`src/rtl/rr_lock_arb_if.sv`:
```
// Request/grant bundle between the requesters, the consumer and rr_lock_arb.
// The arbiter uses the master view; the sources/consumer side uses the slave view.
interface rr_lock_arb_if #(
    parameter int N = 4
);
    localparam int IW = (N > 1) ? $clog2(N) : 1;

    logic [N-1:0]  req;
    logic          lock;
    logic          accept;
    logic [N-1:0]  gnt;
    logic          gnt_valid;
    logic [IW-1:0] gnt_idx;
    logic          locked;

    modport master (
        input  req, lock, accept,
        output gnt, gnt_valid, gnt_idx, locked
    );

    modport slave (
        output req, lock, accept,
        input  gnt, gnt_valid, gnt_idx, locked
    );
endinterface

```
`src/rtl/rr_lock_arb.sv`:
```
// Round-robin arbiter with a transfer lock: zero-latency one-hot grant,
// pointer advances past each winner on an unlocked accepted beat.
module rr_lock_arb #(
    parameter int N = 4
) (
    input  logic           clk,
    input  logic           resetn,
    rr_lock_arb_if.master  bus
);
    localparam int IW = (N > 1) ? $clog2(N) : 1;

    logic [IW-1:0] ptr_q, ptr_d;
    logic [IW-1:0] owner_q, owner_d;
    logic          lk_q, lk_d;

    logic [N-1:0]  gnt;
    logic [IW-1:0] gnt_idx;
    logic          gnt_valid;
    logic [IW-1:0] scan_idx;
    logic          found;
    int            scan_pos;

    // While locked only the owner may be granted; otherwise the first
    // requester found scanning upward from ptr wins.
    always_comb begin
        gnt      = '0;
        found    = 1'b0;
        scan_pos = 0;
        scan_idx = '0;
        if (lk_q) begin
            if (bus.req[owner_q]) gnt[owner_q] = 1'b1;
        end else begin
            for (int k = 0; k < N; k++) begin
                scan_pos = int'(ptr_q) + k;
                if (scan_pos >= N) scan_pos = scan_pos - N;
                scan_idx = IW'(scan_pos);
                if (!found && bus.req[scan_idx]) begin
                    gnt[scan_idx] = 1'b1;
                    found         = 1'b1;
                end
            end
        end
    end

    always_comb begin
        gnt_idx = '0;
        for (int i = 0; i < N; i++) begin
            if (gnt[i]) gnt_idx = IW'(i);
        end
    end

    assign gnt_valid = |gnt;

    always_comb begin
        ptr_d   = ptr_q;
        owner_d = owner_q;
        lk_d    = lk_q;
        if (bus.accept && gnt_valid) begin
            if (bus.lock) begin
                lk_d    = 1'b1;
                owner_d = gnt_idx;
            end else begin
                lk_d  = 1'b0;
                ptr_d = (gnt_idx == IW'(N - 1)) ? '0 : gnt_idx + 1'b1;
            end
        end
    end

    always_ff @(posedge clk) begin
        if (!resetn) begin
            ptr_q   <= '0;
            owner_q <= '0;
            lk_q    <= 1'b0;
        end else begin
            ptr_q   <= ptr_d;
            owner_q <= owner_d;
            lk_q    <= lk_d;
        end
    end

    assign bus.gnt       = gnt;
    assign bus.gnt_valid = gnt_valid;
    assign bus.gnt_idx   = gnt_idx;
    assign bus.locked    = lk_q;

    a_ptr_range: assert property (@(posedge clk) disable iff (!resetn)
        (int'(ptr_q) < N) && (int'(owner_q) < N));

endmodule

```
`src/flat_wrapper.sv`:
```
// flat-port wrapper written by rule: the top's interface ports become plain ports
module rr_lock_arb_flat 
#(
    parameter int N = 4
)
  (clk, resetn, bus_req, bus_lock, bus_accept, bus_gnt, bus_gnt_valid, bus_gnt_idx, bus_locked);
  rr_lock_arb_if #(.N(N)) bus_i ();
  input  logic clk;
  input  logic resetn;
  input wire logic [$bits(bus_i.req)-1:0] bus_req;
  input wire logic [$bits(bus_i.lock)-1:0] bus_lock;
  input wire logic [$bits(bus_i.accept)-1:0] bus_accept;
  output wire logic [$bits(bus_i.gnt)-1:0] bus_gnt;
  output wire logic [$bits(bus_i.gnt_valid)-1:0] bus_gnt_valid;
  output wire logic [$bits(bus_i.gnt_idx)-1:0] bus_gnt_idx;
  output wire logic [$bits(bus_i.locked)-1:0] bus_locked;
  assign bus_i.req = bus_req;
  assign bus_i.lock = bus_lock;
  assign bus_i.accept = bus_accept;
  assign bus_gnt = bus_i.gnt;
  assign bus_gnt_valid = bus_i.gnt_valid;
  assign bus_gnt_idx = bus_i.gnt_idx;
  assign bus_locked = bus_i.locked;
  rr_lock_arb #(.N(N)) u_core (.clk(clk), .resetn(resetn), .bus(bus_i));
endmodule
```
`config.mk`:
```
export PLATFORM = asap7
export DESIGN_NAME = rr_lock_arb_flat
export DESIGN_NICKNAME = d
export VERILOG_FILES = /design/src/rtl/rr_lock_arb_if.sv /design/src/rtl/rr_lock_arb.sv /design/src/flat_wrapper.sv
export SDC_FILE = /design/constraint.sdc
export NUM_CORES = 1
export LEC_CHECK = 0
export BUFFER_PORTS_ARGS = -buffer_cell BUFx2_ASAP7_75t_R
export CAP_MARGIN = 25
export CORE_ASPECT_RATIO = 1.1
export CORE_UTILIZATION = 41
export CORNER = WC
export CTS_CLUSTER_DIAMETER = 40
export CTS_CLUSTER_SIZE = 28
export DETAILED_ROUTE_END_ITERATION = 6
export PLACE_DENSITY_LB_ADDON = 0.12
export SLEW_MARGIN = 20
export SYNTH_ARGS = -nofsm -noshare
export SYNTH_HDL_FRONTEND = slang
export SYNTH_SLANG_ARGS = --single-unit
```
`constraint.sdc`:
```
# times in ps, capacitances in fF
create_clock -name clk -period 1097 [get_ports clk]
set_clock_uncertainty 5 [all_clocks]
set_input_delay 274.25 -clock clk [delete_from_list [all_inputs] [get_ports clk]]
set_output_delay 274.25 -clock clk [all_outputs]
set_load 1 [all_outputs]
```
=== Word level (Yosys, flattened, before mapping) ===
Index checks and enable logic that the tools add are counted.

* Input port bits: 8
* Word-level logic and storage cells: 93
* Register bits: 5
* Output and inout port bits: 8

* Bitwise logic cells: 4
* Equality and inequality tests: 1
* Reductions and logical operators: 15
* $lt $le $gt $ge: 14
* Add/sub/neg operators: 8
* Mux-type cells: 48

{| class="wikitable"
|+ Operators by type and width
! kind !! number
|-
| 2-to-1 mux 4 bit || 9
|-
| 2-to-1 mux 2 bit || 11
|-
| 2-to-1 mux 1 bit || 18
|-
| less-than comparator 2 x 3 -> 1 bit (second input constant) || 5
|-
| OR 4 bit || 3
|-
| binary-select mux 1 bit (select 2 bit) || 5
|-
| demux 1 bit (select 2 bit) || 5
|-
| >= comparator 2 x 1 -> 1 bit (second input constant) || 5
|-
| >= comparator 3 bit (second input constant) || 3
|-
| logical AND 1 bit || 9
|-
| subtractor 2 x 1 -> 2 bit (second input constant) || 4
|-
| adder 2 x 2 -> 3 bit (second input constant) || 2
|-
| AND reduction 2 bit || 2
|-
| OR reduction 4 bit || 1
|-
| adder 2 x 1 -> 3 bit (second input constant) || 1
|-
| >= comparator 2 x 3 -> 1 bit (second input constant) || 1
|-
| zero test 1 bit || 3
|-
| adder 2 x 1 -> 2 bit (second input constant) || 1
|-
| equality test 2 bit (second input constant) || 1
|-
| NOT 1 bit || 1
|}

=== Depth between registers and ports, before layout ===
Gate-level depths: netlist of the first run.

* Word-level depth: 24
* Gate-level depth with buffers: 10
* Mapped depth without buffers: 7

=== Worst setup path before layout of the first run ===
No wires, ideal clock.

* Path type: input port to output port
* From: in bus_req[0]
* To: out bus_gnt_valid
* Data required time: 817.8 ps
* Stages: 7
* Arrival time: 563.6 ps
* Buffers on the path: 1
* Slack: 254.1 ps
* Cells stage by stage: OR2x2 -> OR5x1 -> OA211x2 -> AOI21x1 -> OR3x2 -> BUFx12f -> OR2x2

* Word-level cells in the longest chain between the ends: 17
* Elaborated cells between the ends (all ways): 35
* Classes of those cells: mux: 25; bitwise: 3; reduce/logical: 7

{| class="wikitable"
|+ Ends and longest elaborated chain
! what !! line !! RTL
|-
| start, declared || flat_wrapper.sv:10 || <nowiki>input wire logic [$bits(bus_i.req)-1:0] bus_req;</nowiki>
|-
| binary-select mux 1 bit (select 2 bit) || rr_lock_arb.sv:37 || <nowiki>if (!found && bus.req[scan_idx]) begin</nowiki>
|-
| 2-to-1 mux 1 bit (not written as such) || rr_lock_arb.sv:37 ||
|-
| 2-to-1 mux 1 bit || rr_lock_arb.sv:37 ||
|-
| 2-to-1 mux 1 bit || rr_lock_arb.sv:30 || <nowiki>if (lk_q) begin</nowiki>
|-
| zero test 1 bit || rr_lock_arb.sv:37 ||
|-
| logical AND 1 bit || rr_lock_arb.sv:37 ||
|-
| 2-to-1 mux 1 bit || rr_lock_arb.sv:37 ||
|-
| 2-to-1 mux 1 bit || rr_lock_arb.sv:30 ||
|-
| (+2 left out) || - ||
|-
| 2-to-1 mux 1 bit || rr_lock_arb.sv:37 ||
|-
| 2-to-1 mux 1 bit || rr_lock_arb.sv:30 ||
|-
| zero test 1 bit || rr_lock_arb.sv:37 ||
|-
| logical AND 1 bit || rr_lock_arb.sv:37 ||
|-
| 2-to-1 mux 4 bit || rr_lock_arb.sv:37 ||
|-
| 2-to-1 mux 4 bit (*) || rr_lock_arb.sv:30 ||
|-
| named net bus_gnt[1] || flat_wrapper.sv:13 || <nowiki>output wire logic [$bits(bus_i.gnt)-1:0] bus_gnt;</nowiki>
|-
| OR reduction 4 bit (*) || rr_lock_arb.sv:52 || <nowiki>assign gnt_valid = |gnt;</nowiki>
|-
| end, declared || flat_wrapper.sv:14 || <nowiki>output wire logic [$bits(bus_i.gnt_valid)-1:0] bus_gnt_valid;</nowiki>
|}

Mark *: on every way through the listed nets, which the timed path passes. The rest lies on a longest branch. The select of a mux whose other input is x is not followed.

=== Worst setup path after layout of the first run ===
* From: in bus_req[0]
* To: out bus_gnt_valid

* Word-level cells in the longest chain between the ends: 17
* Elaborated cells between the ends (all ways): 35
* Classes of those cells: mux: 25; bitwise: 3; reduce/logical: 7

{| class="wikitable"
|+ Ends and longest elaborated chain
! what !! line
|-
| binary-select mux 1 bit (select 2 bit) || rr_lock_arb.sv:37
|-
| 2-to-1 mux 1 bit (not written as such) || rr_lock_arb.sv:37
|-
| 2-to-1 mux 1 bit || rr_lock_arb.sv:37
|-
| 2-to-1 mux 1 bit || rr_lock_arb.sv:30
|-
| zero test 1 bit || rr_lock_arb.sv:37
|-
| logical AND 1 bit || rr_lock_arb.sv:37
|-
| 2-to-1 mux 1 bit || rr_lock_arb.sv:37
|-
| 2-to-1 mux 1 bit || rr_lock_arb.sv:30
|-
| zero test 1 bit || rr_lock_arb.sv:37
|-
| logical AND 1 bit || rr_lock_arb.sv:37
|-
| 2-to-1 mux 1 bit || rr_lock_arb.sv:37
|-
| 2-to-1 mux 1 bit || rr_lock_arb.sv:30
|-
| zero test 1 bit || rr_lock_arb.sv:37
|-
| logical AND 1 bit || rr_lock_arb.sv:37
|-
| 2-to-1 mux 4 bit || rr_lock_arb.sv:37
|-
| 2-to-1 mux 4 bit (*) || rr_lock_arb.sv:30
|-
| OR reduction 4 bit (*) || rr_lock_arb.sv:52
|}

Every way passes the cells marked *; elsewhere a longest branch is shown, timed or not. The select of a mux whose other input is x is not followed.

==> impl_metrics.yaml, run 1 <==
run_status:
  status: "finished clean"
logic_synthesis:
  ys_ff_latch: 5
  syn_inst: 81
  yosysTopAreaCell: "DFFHQNx1"
  synth_cell_types: 25
  synthArstFlopShare_pct: 0
  synth_area_leaders: "DFFHQNx1, AO21x1, AND2x2, OR3x1, OA211x2"
  yosys_warnings: 1
  seq_area_frac_synth_pct: 16.8
  yosysTopAreaCellShare_pct: 16.8
  synth_area_per_cell_sq_um: 0.107
  syn-cell-area_sq_um: 8.69
  yosysMostFrequentCell: "AO21x1"
  synth_top_cells_by_count: "AO21x1, INVx1, AND2x2, OR3x1"
  syn_nets: 89
  synthFlopType: "DFFHQNx1"
routing:
  wl_per_cell_um: 1.40
  drt-vias-per-instance: 5.98
  drt-total-wl_um: 179
  drt_iter0_drc: 8
  final_antenna_net_count: 0
  num_vias: 765
  drc: 0
  first_pass_iters: 2
timing:
  fmaxAchievable_mhz: 1100
  tightest_slew_ps: 144
  fin_crit_ps: 909
  finalHoldViolations: 0
  setup_tns_ps: 0
  slew_violations: 0
  setup_violations: 0
  fin_crit_sh_pct: 82.9
  hold_slack_ps: 140
  rsz0062_at_grt: "false"
  relSlewSlack_pct: 54.9
grt:
  grt_max_degree: 13
  grt.overflow.total: 0
  grt_pass1_wl_um: 294
  grt_usage_pct: 5.32
  grt_pass1_vias: 729
layout:
  fillers: 135
  final_nets: 103
  syn_to_final_growth_pct: 18.5
  drive_gt1_share_pct: 40.4
  final_area_sq_um: 10.3
  final_core_util_pct: 51.9
  ff_latch_area_sq_um: 1.46
  multi_input_area_sq_um: 5.96
  diodes: 0
worst_setup_path:
  cp.required_ps: 818
  cp-end-kind: "output pin"
  cp.arrival_ps: 630
  critical_path_peak_fanout: 7
  worst_path_max_delay_cell: "OR5x1"
  critPathKind: "primary input to output pin"
  slowest_delay_ps: 77
  path_cells: "BUFx2 > OR2x2 > OR5x1 > OA211x2 > AOI21x1 > OR3x2 > OR2x2 > BUFx2"
  start_kind: "primary input"
  ff2ff_setup_slack_ps: 584
placement:
  hpwl_um: 144
  place_congestion: 0.485
  dpl_cell_area_sq_um: 10.0
  port_buffers: 15
clock_tree:
  postCtsSetupBuffers: 0
  cts.sink_count: 5
  cts_hold_buf: 0
  tritoncts: "built"
  ctsRootBufferMaster: "BUFx2"
  path_clk_slew_ps: 17
  cts_inserted_buffers: 3
  postCtsResizedCells: 0
  htree_levels: 1
  cts.path.max_buffers: 2
  insertion_delay_ps: 52
die:
  die_w_um: 6.39
  io_pins: 16
  dieArea_sq_um: 43.6
  fp.dieH_um: 6.83
  rows: 17
  initial_core_util_pct: 43.8
  core-area_sq_um: 19.8
run:
  maxCapViolations: 0
power_and_ir_drop:
  p_leak_nw: 113
  p_per_area_nw_per_um2: 1980
  peakVddDrop_mv: 0.470
min_path:
  hp-class: "flip-flop to flip-flop"
==> layout make-up <==
type                    count  share of cell area [%]
flip-flops and latches      5                    14.2
repair buffers             15                    10.6
well taps                  34                    9.63
multi-input cells          59                    57.9
clock buffers               4                    2.83
inverters                  11                    4.82
==> logic make-up (layout without fill, tap and decap cells) <==
family	Yosys count	count (layout)	synth area share [%]
buf+inv	17	30	14.6
flops	5	5	16.8
simple gates	30	30	31.0
compound gates	29	29	37.6
==> worst max-delay path, delay by kind of cell <==
kind                   cells  cell delay [ps]
and+or+nand+nor            4              207
AOI/OAI and AO/OA          2               88
buffers and inverters      2               59
==> cells in the final DEF (no fill, tap or decap), drive strengths merged, types with 3 or more instances in the layout <==
cell type  count
OAI21          3
AOI21          3
AND2           7
BUF           19
OA211          4
INV           11
AND3           5
OR3            8
DFFHQN         5
NAND2          3
OR2            4
AO21          12
==> per-stage QoR <==
| stage | total power, mW | std cells | setup WS, ps |
|---|---|---|---|
| 4_1_cts | 0.0205 | 128 | 190 |
| 3_3_place_gp | 0.0160 | 124 | 195 |
| 2_1_floorplan | 0.0149 | 81 | 254 |
| 3_5_place_dp | 0.0160 | 124 | 192 |
| 6_report | 0.0204 | 128 | 188 |
| 5_1_grt | 0.0213 | 128 | 178 |
==> layer usage <==
metal,up-vias,wire length (um),share of wire [%],GRT usage [%]
M1,311,-,-,-
M2,405,64,36,9.70
M3,40,90,50,11.8
M4,9,14,7.8,2.00
M5,0,8,4.5,2.51
M6,0,0,0,0
M7,-,0,0,0
==> state kept, by name (all words and copies together), names as in the netlist <==
register           flops
u_core.owner_q         2
u_core.ptr_q           2
u_core.bus.locked      1
==> path summary, 6_finish.rpt <==
path | from | to | cells past startpoint
setup / recovery | bus_req[0] | bus_gnt_valid | 8
setup reg to reg | u_core.ptr_q[0] | u_core.bus.locked | 7
hold / removal | u_core.owner_q[0] | u_core.owner_q[0] | 3
hold reg to reg | u_core.owner_q[0] | u_core.owner_q[0] | 3
==> power by group <==
group / switching, mW / leakage [nW] / internal, mW
sequential: 0.000921 / 13.5 / 0.00498
combinational: 0.00478 / 95.8 / 0.00504
clock: 0.00170 / 3.77 / 0.00284
total: 0.00740 / 113 / 0.0129
(Power assumes the default switching activity.)
==> run 2: changes to the inputs <==
==> constraint.sdc (replaced) <==
# times in ps, capacitances in fF
create_clock -name clk -period 853 [get_ports clk]
set_clock_uncertainty 5 [all_clocks]
set_input_delay 213.25 -clock clk [delete_from_list [all_inputs] [get_ports clk]]
set_output_delay 213.25 -clock clk [all_outputs]
set_load 1 [all_outputs]
==> run 2 against run 1 <==
  * Sequential cell count unchanged
  * Routed wire length down 5.6%
  * Core utilization up 0.37 points
  * Sequential power up 24%
  * Count of clock-buffer cells in the layout unchanged
  * Worst hold slack worse by 5.3 ps
  * Power up 28%
  * Register-to-register slack worse by 190 ps
  * Cell area up 0.71%
  * Die area unchanged
  * Cell count up 0.78%
  * Via count down 2.0%
  * Highest routed layer unchanged
==> impl_metrics.yaml, run 2 (same netlist as run 1, synthesis figures left out) <==
run_status:
  status: "finished clean"
min_path:
  hp-class: "flip-flop to flip-flop"
  worstHoldStart: "u_core.ptr_q[0]"
  whs_path_depth: 2
  whs_endpoint: "u_core.ptr_q[0]"
clock_tree:
  postCtsSetupBuffers: 0
  htree_levels: 1
  cts_hold_buf: 0
  postCtsResizedCells: 0
  ctsRootBufferMaster: "BUFx2"
  insertion_delay_ps: 51
  cts.path.max_buffers: 2
  path_clk_slew_ps: 17
  cts.sink_count: 5
  cts_inserted_buffers: 3
  tritoncts: "built"
placement:
  hpwl_um: 140
  place_inst: 125
  place_congestion: 0.487
  port_buffers: 15
power_and_ir_drop:
  p_per_area_nw_per_um2: 2510
  power.switching_mw: 0.00932
  peakVddDrop_mv: 0.541
  p_sw_share_pct: 35.8
  combPwrFrac_pct: 50.0
  p_int_mw: 0.0166
  clock_power_share_pct: 21.8
  power_frac_seq_pct: 28.2
  p_leak_nw: 114
timing:
  tightest_slew_ps: 115
  rsz0062_at_grt: "false"
  setup_tns_ps: 0
  fin_crit_ps: 786
  fmaxAchievable_mhz: 1270
  hold_slack_ps: 135
  slew_violations: 0
  relSlewSlack_pct: 64.1
  setup_violations: 0
  finalHoldViolations: 0
  fin_crit_sh_pct: 92.1
layout:
  layout_commonest_cell: "BUFx2"
  drive_gt1_share_pct: 41.1
  diodes: 0
  final_cell_mix: "BUFx2, AO21x1, INVx1"
  final_cells: 129
  syn_to_final_growth_pct: 19.3
  final_nets: 104
  final_core_util_pct: 52.3
die:
  rows: 17
  die_w_um: 6.39
  io_pins: 16
  initial_core_util_pct: 43.8
  dieArea_sq_um: 43.6
  fp.dieH_um: 6.83
  core-area_sq_um: 19.8
routing:
  drt_iter0_drc: 29
  m2Wirelength_um: 59
  drt-vias-per-instance: 5.81
  first_pass_iters: 2
  drc: 0
  wl_m4_um: 15
  drt-total-wl_um: 169
  num_vias: 750
  m3_length_um: 87
  wl_per_cell_um: 1.31
  final_antenna_net_count: 0
worst_setup_path:
  r2r-end: "u_core.bus.locked"
  start_kind: "primary input"
  crit_family: "simple AND/OR/NAND/NOR gates"
  timing.rr.start: "u_core.ptr_q[1]"
  slowest_delay_ps: 77
  ff2ff_setup_slack_ps: 393
  critical_path_peak_fanout: 7
  path_cells: "BUFx2 > OR2x2 > OR5x1 > OA211x2 > AOI21x1 > OR3x2 > OR2x2 > BUFx2"
  ff2ff_path_depth: 7
  worst_path_max_delay_cell: "OR5x1"
  cp.required_ps: 635
  cp_num_buf_inv: 2
  critPathKind: "primary input to output pin"
  cp.arrival_ps: 568
  cp-end-kind: "output pin"
run:
  maxCapViolations: 0
grt:
  grt.overflow.total: 0
  grt_max_degree: 12
  grt_pass1_wl_um: 287
  grt_pass1_vias: 723
  grt_usage_pct: 5.20
run 2: cell types whose count changed in the layout (fill, tap and decap cells not counted):
cell,before,now
BUFx2,19,20
run 2: metal layers:
layer  part of all wire, %  track usage [%]
M5                     3.6             1.99
M4                     8.9             2.10
M3                      51             11.5
M2                      35             9.69
M6                       0                0
M7                       0                0
run 2: stage by stage:
stage                     power [mW]  worst slack (ps)  cell area [sq um]
after floorplan               0.0191               132               8.69
after global placement        0.0206              72.8               10.1
after detailed placement      0.0206              68.8               10.1
after CTS                     0.0262              67.5               10.4
after global routing          0.0272              56.4               10.4
final                         0.0260              67.0               10.4
run 2: area by class of cell:
cell class / instances / area, sq um
sequential: 5 / 1.46
multi-input combinational: 59 / 5.96
timing repair buffer: 16 / 1.17
inverter: 11 / 0.496
clock buffer: 4 / 0.292
tap: 34 / 0.991
fill: 109 / 9.46
run 2: power by group through the flow:
stage               combinational (mW)  clock (mW)  sequential [mW]
floorplan                       0.0123           0          0.00690
global route                    0.0137     0.00605          0.00739
finish                          0.0130     0.00567          0.00734
global placement                0.0131           0          0.00748
detailed placement              0.0131           0          0.00746
CTS                             0.0132     0.00573          0.00732
run 2: worst max-delay path by stage:
stage / from / endpoint / slack [ps] / cells after the start
2_1_floorplan: bus_req[0] / bus_gnt_valid / 132 / 7
3_3_place_gp: bus_req[0] / bus_gnt_valid / 73 / 8
3_5_place_dp: bus_req[0] / bus_gnt_valid / 69 / 8
4_1_cts: bus_req[0] / bus_gnt_valid / 67 / 8
5_1_grt: bus_req[0] / bus_gnt_valid / 56 / 8
6_report: bus_req[0] / bus_gnt_valid / 67 / 8
run 2: worst reg2reg max path, delay by kind of cell (launching register included):
kind                   cells  stage delay, ps
AO/OA/AOI/OAI              4             182
flip-flops                 1             121
AND/OR/NAND/NOR            2              83
buffers and inverters      1              49
==> run 3: changes to the inputs <==
==> constraint.sdc (replaced) <==
# times in ps, capacitances in fF
create_clock -name clk -period 980 [get_ports clk]
set_clock_uncertainty 5 [all_clocks]
set_input_delay 245 -clock clk [delete_from_list [all_inputs] [get_ports clk]]
set_output_delay 245 -clock clk [all_outputs]
set_load 1 [all_outputs]
==> run 3 against run 2 <==
  * Via count rose by 1.3%
  * Power fell by 1.9%
  * Cell count fell by 0.78%
  * Core utilization rose by 0.29 points
  * Cell area rose by 0.56%
  * First-iteration DRC count fell by 66%
  * Clock power rose by 39%
  * Sequential power fell by 9.8%
  * Count of clock-buffer cells in the layout did not move
  * Combinational power fell by 15%
  * Worst hold slack improved by 7.9 ps
  * Critical path type unchanged
  * Highest routed layer unchanged
==> impl_metrics.yaml, run 3 (same netlist as run 1, synthesis figures left out) <==
run_status:
  status: "finished clean"
clock_tree:
  postCtsSetupBuffers: 0
  cts.sink_count: 5
  cts_hold_buf: 0
  path_clk_slew_ps: 21
  cts.path.max_buffers: 2
  postCtsResizedCells: 0
  insertion_delay_ps: 53
  cts_inserted_buffers: 3
  tritoncts: "built"
  htree_levels: 1
  ctsRootBufferMaster: "BUFx2"
power_and_ir_drop:
  combPwrFrac_pct: 43.3
  power.switching_mw: 0.00849
  p_leak_nw: 116
  power_frac_seq_pct: 25.9
  clock_power_share_pct: 30.8
  p_sw_share_pct: 33.2
  p_int_mw: 0.0169
  peakVddDrop_mv: 0.599
  p_per_area_nw_per_um2: 2450
routing:
  drc: 0
  wl_per_cell_um: 1.33
  drt-vias-per-instance: 5.94
  final_antenna_net_count: 0
  num_vias: 760
  drt-total-wl_um: 170
  first_pass_iters: 2
  drt_iter0_drc: 10
layout:
  final_core_util_pct: 52.6
  final_nets: 103
  final_cell_mix: "BUFx2, AO21x1, INVx1"
  fillers: 137
  drive_gt1_share_pct: 40.4
  syn_to_final_growth_pct: 20.0
  layout_commonest_cell: "BUFx2"
  diodes: 0
worst_setup_path:
  cp.arrival_ps: 600
  cp.required_ps: 730
  start_kind: "primary input"
  path_cells: "BUFx2 > OR2x2 > OR5x1 > OA211x2 > AOI21x1 > OR3x2 > OR2x2 > BUFx2"
  crit_family: "simple AND/OR/NAND/NOR gates"
  slowest_delay_ps: 77
  worst_path_max_delay_cell: "OR5x1"
  cp-end-kind: "output pin"
  critPathKind: "primary input to output pin"
  critical_path_peak_fanout: 7
  cp_num_buf_inv: 2
timing:
  tightest_slew_ps: 146
  fmaxAchievable_mhz: 1180
  setup_tns_ps: 0
  fin_crit_ps: 850
  finalHoldViolations: 0
  fin_crit_sh_pct: 86.7
  setup_violations: 0
  rsz0062_at_grt: "false"
  relSlewSlack_pct: 54.3
  slew_violations: 0
  fin_ws_ps: 130
die:
  die_w_um: 6.39
  dieArea_sq_um: 43.6
  io_pins: 16
  rows: 17
  initial_core_util_pct: 43.8
  fp.dieH_um: 6.83
  core-area_sq_um: 19.8
run:
  maxCapViolations: 0
placement:
  hpwl_um: 139
  pre_cts_slack_ps: 134
  port_buffers: 15
  place_congestion: 0.486
min_path:
  hp-class: "flip-flop to flip-flop"
grt:
  grt_pass1_vias: 758
  use_m2_pct: 9.54
  grt_busiest_layer: "M3"
  m4_usage_pct: 1.53
  grt_pass1_wl_um: 286
  grt.overflow.total: 0
  use_m3_pct: 11.6
  grt_usage_pct: 5.10
  grt_max_degree: 13
run 3: changes by cell type in the layout (fill, tap and decap cells not counted):
cell,change
BUFx10,+1
BUFx2,-2
run 3: power by group through the flow:
| stage | registers, mW | clock network [mW] | logic (mW) |
|---|---|---|---|
| 2_1_floorplan | 0.00600 | 0 | 0.0107 |
| 3_3_place_gp | 0.00679 | 0 | 0.0111 |
| 3_5_place_dp | 0.00676 | 0 | 0.0111 |
| 4_1_cts | 0.00661 | 0.00793 | 0.0112 |
| 5_1_grt | 0.00668 | 0.00813 | 0.0116 |
| 6_report | 0.00662 | 0.00787 | 0.0111 |
run 3: final cells by class:
type / count / area [sq um] / area share, %
Clock buffer: 4 / 0.423 / 4.06
Inverter: 11 / 0.496 / 4.76
Multi-Input combinational cell: 59 / 5.96 / 57.2
Sequential cell: 5 / 1.46 / 14.0
Tap cell: 34 / 0.991 / 9.51
Timing Repair Buffer: 15 / 1.09 / 10.5
run 3: per-layer routing:
metal / wire [um] / part of all wire (%)
M5: 6 / 3.5
M3: 87 / 51
M7: 0 / 0
M2: 63 / 37
M4: 11 / 6.5
M6: 0 / 0
run 3: metrics by stage:
| step | instances | hold WS [ps] | total power, mW | area [sq um] |
|---|---|---|---|---|
| final | 128 | 143 | 0.0255 | 10.4 |
| after global placement | 124 | 145 | 0.0179 | 10.0 |
| after global routing | 128 | 150 | 0.0265 | 10.4 |
| after CTS | 128 | 143 | 0.0257 | 10.4 |
| after detailed placement | 124 | 143 | 0.0178 | 10.0 |
| after floorplan | 81 | 135 | 0.0167 | 8.69 |
run 3: worst paths after layout:
path              cells past startpoint         startpoint  slack [ps]           endpoint
hold reg to reg                       3  u_core.owner_q[0]         143  u_core.owner_q[0]
hold / removal                        3  u_core.owner_q[0]         143  u_core.owner_q[0]
setup reg to reg                      7    u_core.ptr_q[0]         460  u_core.bus.locked
setup / recovery                      8         bus_req[0]         130      bus_gnt_valid
run 3: tightest hold or removal path: cells and delay by family, from the launching register on:
family / cells / cell delay (ps)
AO/OA/AOI/OAI: 1 / 29
buffers and inverters: 1 / 20
flip-flops: 1 / 88
AND/OR/NAND/NOR: 1 / 31
